--- src/rtl/muldiv_pkg.sv ---
`default_nettype none
// ============================================================================
//  Module      : muldiv_pkg
//  Description : Shared FSM state encoding and rounding-mode constants for
//                the sequential multiply-divide block.
//  Revision    : 1.0 - initial release
// ============================================================================
package muldiv_pkg;

    // Controller state encoding
    typedef logic [1:0] state_t;

    localparam state_t c_IDLE = 2'd0;
    localparam state_t c_MUL  = 2'd1;
    localparam state_t c_DIV  = 2'd2;
    localparam state_t c_DONE = 2'd3;

    // Rounding mode selected by din_mode
    localparam logic c_TRUNC = 1'b0;
    localparam logic c_ROUND = 1'b1;

endpackage : muldiv_pkg
`default_nettype wire

--- src/rtl/seq_divider.sv ---
`default_nettype none
// ============================================================================
//  Module      : seq_divider
//  Description : Restoring divider, 2W-bit dividend by W-bit divisor. One
//                quotient bit per clock, MSB first; the first bit is resolved
//                on the start edge so 2W bits finish 2W-1 edges later.
//  Revision    : 1.0 - initial release
// ============================================================================
module seq_divider #(
    parameter int W = 8
) (
    input  logic           clk,
    input  logic           rst,
    input  logic           start,
    input  logic [2*W-1:0] dividend,
    input  logic [W-1:0]   divisor,
    output logic           busy,
    output logic           done,
    output logic [2*W-1:0] quotient,
    output logic [W-1:0]   remainder
);

    localparam int            CW       = $clog2(2 * W);
    localparam logic [CW-1:0] c_STEPS  = CW'(2 * W - 1);
    localparam logic [CW-1:0] c_ONE    = CW'(1);

    logic [W-1:0]   r_rem;
    logic [2*W-1:0] r_dvd;
    logic [W-1:0]   r_dsr;
    logic [CW-1:0]  r_cnt;
    logic           r_busy;
    logic           r_done;

    logic [W-1:0]   w_src_rem;
    logic [2*W-1:0] w_src_dvd;
    logic [W-1:0]   w_src_dsr;
    logic [W:0]     w_trial;
    logic [W:0]     w_diff;
    logic           w_ge;
    logic [W-1:0]   w_rem_nxt;
    logic [2*W-1:0] w_dvd_nxt;

    // One restoring step; on start it operates on the fresh operands
    always_comb begin
        w_src_rem = start ? '0       : r_rem;
        w_src_dvd = start ? dividend : r_dvd;
        w_src_dsr = start ? divisor  : r_dsr;
        w_trial   = {w_src_rem, w_src_dvd[2*W-1]};
        w_ge      = (w_trial >= {1'b0, w_src_dsr});
        w_diff    = w_trial - {1'b0, w_src_dsr};
        // The partial remainder stays below the divisor, so W bits suffice
        w_rem_nxt = w_ge ? w_diff[W-1:0] : w_trial[W-1:0];
        // Dividend bits shift out the top while quotient bits enter the bottom
        w_dvd_nxt = {w_src_dvd[2*W-2:0], w_ge};
    end

    // Iteration registers and step counter
    always_ff @(posedge clk or posedge rst) begin
        if (rst) begin
            r_rem  <= '0;
            r_dvd  <= '0;
            r_dsr  <= '0;
            r_cnt  <= '0;
            r_busy <= 1'b0;
            r_done <= 1'b0;
        end else if (start) begin
            r_rem  <= w_rem_nxt;
            r_dvd  <= w_dvd_nxt;
            r_dsr  <= divisor;
            r_cnt  <= c_STEPS;
            r_busy <= 1'b1;
            r_done <= 1'b0;
        end else if (r_busy) begin
            r_rem <= w_rem_nxt;
            r_dvd <= w_dvd_nxt;
            r_cnt <= r_cnt - c_ONE;
            if (r_cnt == c_ONE) begin
                r_busy <= 1'b0;
                r_done <= 1'b1;
            end
        end
    end

    assign busy      = r_busy;
    assign done      = r_done;
    assign quotient  = r_dvd;
    assign remainder = r_rem;

endmodule : seq_divider
`default_nettype wire

--- src/rtl/muldiv_seq.sv ---
`default_nettype none
// ============================================================================
//  Module      : muldiv_seq
//  Description : Sequential y = (a*b)/c with optional round-half-up,
//                quotient saturation and divide-by-zero flagging.
//                Valid/ready handshake on both sides, one operation in flight.
//  Revision    : 1.0 - initial release
// ============================================================================
module muldiv_seq
    import muldiv_pkg::*;
#(
    parameter int W      = 8,
    parameter int SAT_EN = 1
) (
    input  logic         clk,
    input  logic         rst,
    input  logic [W-1:0] din_a,
    input  logic [W-1:0] din_b,
    input  logic [W-1:0] din_c,
    input  logic         din_mode,
    input  logic         din_vld,
    output logic         din_rdy,
    output logic [W-1:0] dout_y,
    output logic         dout_sat,
    output logic         dout_dz,
    output logic         dout_vld,
    input  logic         dout_rdy
);

    state_t r_state;
    state_t w_state_nxt;

    logic [W-1:0]   r_a;
    logic [W-1:0]   r_b;
    logic [W-1:0]   r_c;
    logic           r_mode;
    logic [W-1:0]   r_y;
    logic           r_sat;
    logic           r_dz;

    logic           w_accept;
    logic           w_c_zero;
    logic           w_div_start;
    logic           w_div_busy;
    logic           w_div_done;
    logic           w_div_fin;
    logic [2*W-1:0] w_prod;
    logic [2*W-1:0] w_quo;
    logic [W-1:0]   w_rem;
    logic           w_round_up;
    logic [2*W-1:0] w_q_fin;
    logic           w_sat;
    logic [W-1:0]   w_y_fin;

    assign w_c_zero  = (r_c == '0);
    assign w_div_fin = w_div_done && !w_div_busy;

    // Full-width product of the registered operands, formed during MUL
    assign w_prod = {{W{1'b0}}, r_a} * {{W{1'b0}}, r_b};

    // State register
    always_ff @(posedge clk or posedge rst) begin
        if (rst) begin
            r_state <= c_IDLE;
        end else begin
            r_state <= w_state_nxt;
        end
    end

    // Next-state logic
    always_comb begin
        w_state_nxt = r_state;
        case (r_state)
            c_IDLE:  if (din_vld)   w_state_nxt = c_MUL;
            c_MUL:   w_state_nxt = w_c_zero ? c_DONE : c_DIV;
            c_DIV:   if (w_div_fin) w_state_nxt = c_DONE;
            c_DONE:  if (dout_rdy)  w_state_nxt = c_IDLE;
            default: w_state_nxt = c_IDLE;
        endcase
    end

    // State-decoded handshake and divider control
    always_comb begin
        din_rdy     = (r_state == c_IDLE);
        dout_vld    = (r_state == c_DONE);
        w_accept    = (r_state == c_IDLE) && din_vld;
        w_div_start = (r_state == c_MUL) && !w_c_zero;
    end

    seq_divider #(
        .W (W)
    ) u_div (
        .clk       (clk),
        .rst       (rst),
        .start     (w_div_start),
        .dividend  (w_prod),
        .divisor   (r_c),
        .busy      (w_div_busy),
        .done      (w_div_done),
        .quotient  (w_quo),
        .remainder (w_rem)
    );

    // Round half up: 2r >= c, compared at W+1 bits so 2r cannot overflow
    always_comb begin
        w_round_up = (r_mode == c_ROUND) && ({w_rem, 1'b0} >= {1'b0, r_c});
        w_q_fin    = w_quo + {{(2*W-1){1'b0}}, w_round_up};
        w_sat      = |w_q_fin[2*W-1:W];
        w_y_fin    = (w_sat && (SAT_EN != 0)) ? {W{1'b1}} : w_q_fin[W-1:0];
    end

    // Operand capture on accept and result capture on entry to DONE
    always_ff @(posedge clk or posedge rst) begin
        if (rst) begin
            r_a    <= '0;
            r_b    <= '0;
            r_c    <= '0;
            r_mode <= c_TRUNC;
            r_y    <= '0;
            r_sat  <= 1'b0;
            r_dz   <= 1'b0;
        end else begin
            if (w_accept) begin
                r_a    <= din_a;
                r_b    <= din_b;
                r_c    <= din_c;
                r_mode <= din_mode;
            end
            if ((r_state == c_MUL) && w_c_zero) begin
                r_y   <= {W{1'b1}};
                r_sat <= 1'b0;
                r_dz  <= 1'b1;
            end else if ((r_state == c_DIV) && w_div_fin) begin
                r_y   <= w_y_fin;
                r_sat <= w_sat;
                r_dz  <= 1'b0;
            end
        end
    end

    assign dout_y   = r_y;
    assign dout_sat = r_sat;
    assign dout_dz  = r_dz;

endmodule : muldiv_seq
`default_nettype wire

--- config.mk ---
export PLATFORM = asap7
export DESIGN_NAME = muldiv_seq
export DESIGN_NICKNAME = d
export VERILOG_FILES = /design/src/rtl/muldiv_pkg.sv /design/src/rtl/seq_divider.sv /design/src/rtl/muldiv_seq.sv
export SDC_FILE = /design/constraint.sdc
export NUM_CORES = 1
export LEC_CHECK = 0
export BUFFER_PORTS_ARGS = -buffer_cell BUFx2_ASAP7_75t_R
export CAP_MARGIN = 0
export CORE_MARGIN = 1
export CORE_UTILIZATION = 47
export CORNER = BC
export DETAILED_ROUTE_END_ITERATION = 8
export PLACE_DENSITY = 0.66
export SYNTH_ARGS = -nofsm -noshare
export SYNTH_HDL_FRONTEND = slang
export SYNTH_HIERARCHICAL = 1
export SYNTH_MINIMUM_KEEP_SIZE = 0
export SYNTH_SLANG_ARGS = --single-unit
--- constraint.sdc ---
# times in ps, capacitances in fF
create_clock -name clk -period 1890 [get_ports clk]
set_input_delay 0 -clock clk [delete_from_list [all_inputs] [get_ports clk]]
set_output_delay 0 -clock clk [all_outputs]
set_load 10 [all_outputs]
## Word level (Yosys, flattened, before mapping)

Cells that the tools add are included.

| operators by class | value |
|---|---|
| add/subtract/negate cells | 3 |
| eq/ne operators | 7 |
| order comparisons | 2 |
| mux-type cells | 28 |
| multipliers | 1 |
| reduce and logical (&&, ||, !) cells | 16 |

Operators with widths:

| kind | number |
|---|---|
| $mux W8 | 8 |
| $mux W16 | 3 |
| $ge A9 B8 Y1 | 2 |
| $add A16 B1 Y16 | 1 |
| $mul A8 B8 Y16 | 1 |
| $mux W1 | 11 |
| $logic_not A8 Y1 | 1 |
| $mux W4 | 2 |
| $pmux W2 S4 | 1 |
| $reduce_or A8 Y1 | 1 |
| $sub A8 B8 Y8 | 1 |
| $logic_and A1 B1 Y1 | 6 |
| $mux W2 | 3 |
| $reduce_bool A2 Y1 | 3 |
| $eq A2 B2 Y1 const B | 2 |
| $eq A4 B1 Y1 const B | 1 |
| $ne A2 B2 Y1 const B | 2 |
| $sub A4 B1 Y4 const B | 1 |
| $reduce_and A3 Y1 | 1 |
| $eq A2 B1 Y1 const B | 1 |
| $logic_not A1 Y1 | 2 |
| $logic_not A2 Y1 | 1 |
| $ne A2 B1 Y1 const B | 1 |
| $reduce_and A2 Y1 | 1 |

| word-level totals | value |
|---|---|
| output and inout port bits | 12 |
| register bits after elaboration | 75 |
| word-level logic and storage cells | 71 |
| input port bits | 29 |

## Longest topological paths before layout

| depth | value |
|---|---|
| word-level depth | 8 |
| depth in mapped cells | 26 |
| mapped depth without buffers | 24 |

## Hierarchy

Netlist, hierarchy kept.

Modules (own cells, without submodules):

| module | cells an instance | area an instance (um^2) | instances | sequential area each (um^2) |
|---|---|---|---|---|
| muldiv_seq | 464 | 58.233 | 1 | 14.026 |
| seq_divider | 262 | 36.188 | 1 | 14.405 |

## Worst setup path before layout

Ideal clock, no wire load.

| timing | value |
|---|---|
| path type | register -> register |
| start point | register r_a[1] |
| end point | register u_div.r_rem[6], in the netlist u_div/remainder[6] |
| clock period less this slack | 650.8 ps |
| setup slack | 1,239.2 ps |
| arrival | 636.1 ps |
| data required time | 1,875.3 ps |
| path buffers | 2 |
| library setup time | 14.7 ps |
| cell stages (with the launch flop) | 24 |
| path through | DFFASRHQNx1 -> BUFx2 -> NOR2x1 -> XNOR2x2 -> XNOR2x2 -> FAx1 -> INVx1 -> FAx1 -> INVx1 -> FAx1 -> OA211x2 -> AO21x1 -> OR4x1 -> OA211x2 -> OR3x1 -> OR3x1 -> NAND2x2 -> OA211x2 -> OR4x1 -> AND5x1 -> AO221x2 -> BUFx6f -> OA21x2 -> OA31x2 |

| between the ends | value |
|---|---|
| word-level cells in the longest chain between the ends | 6 |
| elaborated cells between the ends (all ways) | 7 |
| classes of those cells | add/sub: 1; mul: 1; order compare: 1; mux: 4 |

Ends and longest elaborated chain:

| what | line | RTL |
|---|---|---|
| start: declaration | muldiv_seq.sv:33 | `logic [W-1:0] r_a;` |
| start signal: assignment | muldiv_seq.sv:124 | `r_a <= din_a;` |
| $mul A8 B8 Y16 (*) | muldiv_seq.sv:59 | `assign w_prod = {{W{1'b0}}, r_a} * {{W{1'b0}}, r_b};` |
| named net w_prod[15] | muldiv_seq.sv:47 | `logic [2*W-1:0] w_prod;` |
| $mux W16 (*) | seq_divider.sv:46 | `w_src_dvd = start ? dividend : r_dvd;` |
| $sub A8 B8 Y8 or $ge A9 B8 Y1 (tied branches) | seq_divider.sv:50, seq_divider.sv:49 |  |
| $mux W8 (*) | seq_divider.sv:52 | `w_rem_nxt = w_ge ? w_diff[W-1:0] : w_trial[W-1:0];` |
| $mux W8 | seq_divider.sv:73 | `end else if (r_busy) begin` |
| $mux W8 (*) | seq_divider.sv:66 | `end else if (start) begin` |
| end signal: assignment | seq_divider.sv:67 | `r_rem <= w_rem_nxt;` |
| end signal: assignment | seq_divider.sv:74 | `r_rem <= w_rem_nxt;` |
| end: declaration | seq_divider.sv:27 | `logic [W-1:0] r_rem;` |

The timed path passes the listed nets; every way through them passes the cells marked *. The select of a mux whose other input is x is not followed.
A chain may end at the register's enable or synchronous reset.

## Worst setup path in the final report

Same ends and word-level chain as after synthesis.

==> impl_metrics.py <==
metrics = {
    "global_routing": {
        "track_usage": 0.0858,
        "grt_overflow": 0,
        "number_of_global_route_vias_before_repair": 6425,
        "grt_first_pass_wirelength_um": 3010,
        "grt_max_degree": 58,
    },
    "yosys": {
        "synthesis.instances": 726,
        "synth-simple-area-share": 0.212,
        "yosysSeqAreaShare": 0.301,
        "synth.distinct_cells": 43,
        "most_common_flop_cell_mapped_by_yosys": "DFFASRHQNx1",
        "syn-cell-area_um2": 94.4,
        "yosys_register_bits": 75,
        "asyncSetResetFlopFracSynth": 1.00,
        "compound_gate_fraction_of_synth_area": 0.205,
        "post_synth_fa_ha_maj_area_fraction": 0.0902,
        "post_synth.cell_area_avg_um2": 0.130,
        "post_synth_xor_area_fraction": 0.107,
        "synth.yosys.warnings": 33,
        "dominant_combinational_cell_family_by_area_after_synthesis": "simple AND/OR/NAND/NOR gates",
    },
    "worst_setup_path": {
        "critPathCaptureType": "flop",
        "worst_case_reg_to_reg_path_depth": 21,
        "setup_slack_on_the_worst_flop_to_flop_path_ps": 1185,
        "timing.critical_path.from": "r_a[1]$_DFFE_PP0P_",
        "crit_path_max_fo": 16,
        "timing.critical_path.required_ps": 1924,
        "series_of_cell_instances_along_the_critical_path": "NOR2x1 > XNOR2x2 > XNOR2x2 > FAx1 > INVx1 > FAx1 > INVx1 > FAx1 > OA211x2 > AO21x1 > OR4x1 > OA211x2 > OR3x1 > OR3x1 > NAND2x2 > OA211x2 > OR4x1 > AND5x1 > AO221x2 > OA21x2 > OA31x2",
        "timing.setup.critical_path_class": "reg2reg",
        "timing.critical_path.from_type": "flop",
        "timing.critical_path.arrival_ps": 739,
        "crit_path_end": "u_div/remainder[6]$_DFFE_PP0P_",
        "crit-reg2reg-launch": "r_a[1]$_DFFE_PP0P_",
        "slowest_stage_cell_cp": "FAx1",
        "r2r_end": "u_div/remainder[6]$_DFFE_PP0P_",
        "critical-path-max-stage-delay_ps": 88,
    },
    "cells_and_area": {
        "layout_commonest_cell": "BUFx2",
        "post_route_cells_drive_above_1_share": 0.402,
        "nNetsFinal": 978,
        "flow.area_growth_from_synthesis_pct": 16.6,
        "most_frequent_cells_in_the_layout": "147 x BUFx2, 107 x INVx1, 75 x DFFASRHQNx1, 75 x TIEHIx1, 74 x NOR2x1",
        "diodes": 0,
    },
    "cts": {
        "cts_stage_hold_buffer_count": 106,
        "cts_setup_buffers": 0,
        "tritoncts_buffers": 9,
        "post_cts_resize_count": 0,
        "clk_pin_slew_worst_paths_ps": 19,
        "clk_latency_ps": 49,
        "ctsHtreeMaxLevel": 3,
        "clock-sinks": 75,
        "clock_tree.root_cell": "BUFx4",
        "cts_buffer_depth": 2,
        "cts_tree": "done",
    },
    "drt": {
        "vias_per_cell": 6.60,
        "routed_wl_um": 1780,
        "drt_drc_violations_left": 0,
        "routedWlPerCell_um": 1.74,
        "vias": 6755,
        "number_of_drc_markers_in_iteration_0": 196,
        "drtAntennaViolNets": 0,
        "drt_pass1_iterations": 4,
    },
    "sta": {
        "timing.final.max_slew_violations": 0,
        "final.period_utilization": 0.373,
        "rsz0062_at_grt": "no",
        "setup_tns_ps": 0,
        "number_of_endpoints_failing_setup_at_the_final_stage": 0,
        "worst-slew-pin-transition_ps": 256,
        "clock_period_minus_final_worst_setup_slack_ps": 705,
        "slew_headroom": 0.200,
        "largest_clock_skew_in_the_final_design_ps": 4.24,
        "fmax_mhz": 1420,
        "final-hold-violation-count": 0,
    },
    "floorplanning": {
        "floorplan.initialDensity": 0.477,
        "num_io_pins": 41,
        "die_y_um": 16.2,
        "standard_cell_row_count": 52,
        "die-width_um": 16.2,
        "area_enclosed_by_the_die_boundary_um2": 262,
        "fp.coreArea_um2": 198,
    },
    "placed_design": {
        "place.gp.congestion": 0.551,
        "port_buffers": 40,
        "dpl.hpwl_um": 1300,
    },
    "flow_run": {
        "maxCapViolations": 0,
    },
    "run_status": {
        "status": "finished clean",
    },
    "worst_hold_path": {
        "holdCritStartpoint": "dout_rdy",
        "worstHoldPathType": "in2reg",
    },
}
[worst min path at each step]
stage | end | slack, ps | depth (start not counted)
3_5_place_dp | r_state[1]$_DFFE_PP0P_ | 10 | 2
6_report | r_state[1]$_DFFE_PP0P_ | 5 | 6
4_1_cts | r_state[1]$_DFFE_PP0P_ | 2 | 6
2_1_floorplan | r_state[1]$_DFFE_PP0P_ | -5 | 1
3_3_place_gp | r_state[1]$_DFFE_PP0P_ | 9 | 2
5_1_grt | r_state[1]$_DFFE_PP0P_ | 2 | 6
[synth_stat cells, drive strengths merged (18+ instances only)]
master     instances  area, um^2
OA211             32        3.73
XOR2              18        2.89
BUF               42        3.24
NAND2             50        4.43
NOR2              74        6.47
AO21              43        3.76
OA21              45        4.59
FA                34        6.94
AND2              23        2.01
XNOR2             45        7.23
INV              107        4.68
DFFASRHQN         75        28.4
[critical path: cells and delay by family, from the launching register on]
| kind | cells | cell delay (ps) |
|---|---|---|
| simple gates | 7 | 165 |
| compound gates | 7 | 206 |
| flops | 1 | 78 |
| fa+ha+maj | 3 | 151 |
| xor+xnor | 2 | 53 |
| buf+inv | 2 | 31 |
[sequential cells by signal, summed over array words and instances, names as in the netlist]
| register | count |
|---|---|
| r_a | 8 |
| u_div/busy | 1 |
| u_div/r_cnt | 4 |
| dout_sat | 1 |
| u_div/remainder | 8 |
| dout_y | 8 |
| u_div/r_dsr | 8 |
| r_c | 8 |
| u_div/quotient | 16 |
| r_state | 2 |
| r_mode | 1 |
| u_div/done | 1 |
| dout_dz | 1 |
| r_b | 8 |
[routing by layer]
metal	track usage	wire length (um)	up-vias
M7	0	0	-
M6	0	0	0
M5	0.0206	34	0
M4	0.0187	153	30
M3	0.171	871	334
M2	0.209	721	3789
M1	-	-	2602
[stage by stage]
step / setup WS (ps) / std cells / hold WS, ps / cell area [um^2] / utilization
2_1_floorplan: 1239 / 799 / -4.72 / 97.6 / -
3_3_place_gp: 1204 / 902 / 9.25 / 100 / 0.507
3_5_place_dp: 1191 / 902 / 9.66 / 100 / 0.507
4_1_cts: 1186 / 1024 / 2.06 / 110 / 0.556
5_1_grt: 1166 / 1024 / 2.30 / 110 / 0.556
6_report: 1185 / 1024 / 5.35 / 110 / 0.556
[layout make-up]
cell class                 count  area (um^2)
fill                        1023         87.8
multi-input combinational    500         58.0
sequential                    75         28.4
timing repair buffer         147         10.7
inverter                     107         4.68
tie                           75         3.28
tap                          104         3.03
clock buffer                  14         1.75
clock inverter                 2        0.190
[kinds of logic after synthesis]
logic type | count (synthesis)
and+or+nand+nor | 219
DFF | 75
other | 2
buffers and inverters | 149
adders and majority gates | 46
AOI/OAI and AO/OA | 172
xor gates and xnor gates | 63
Power is left out: the tool's default activity adds up to more than one toggle a clock period on the data nets, which glitch-free logic cannot reach.
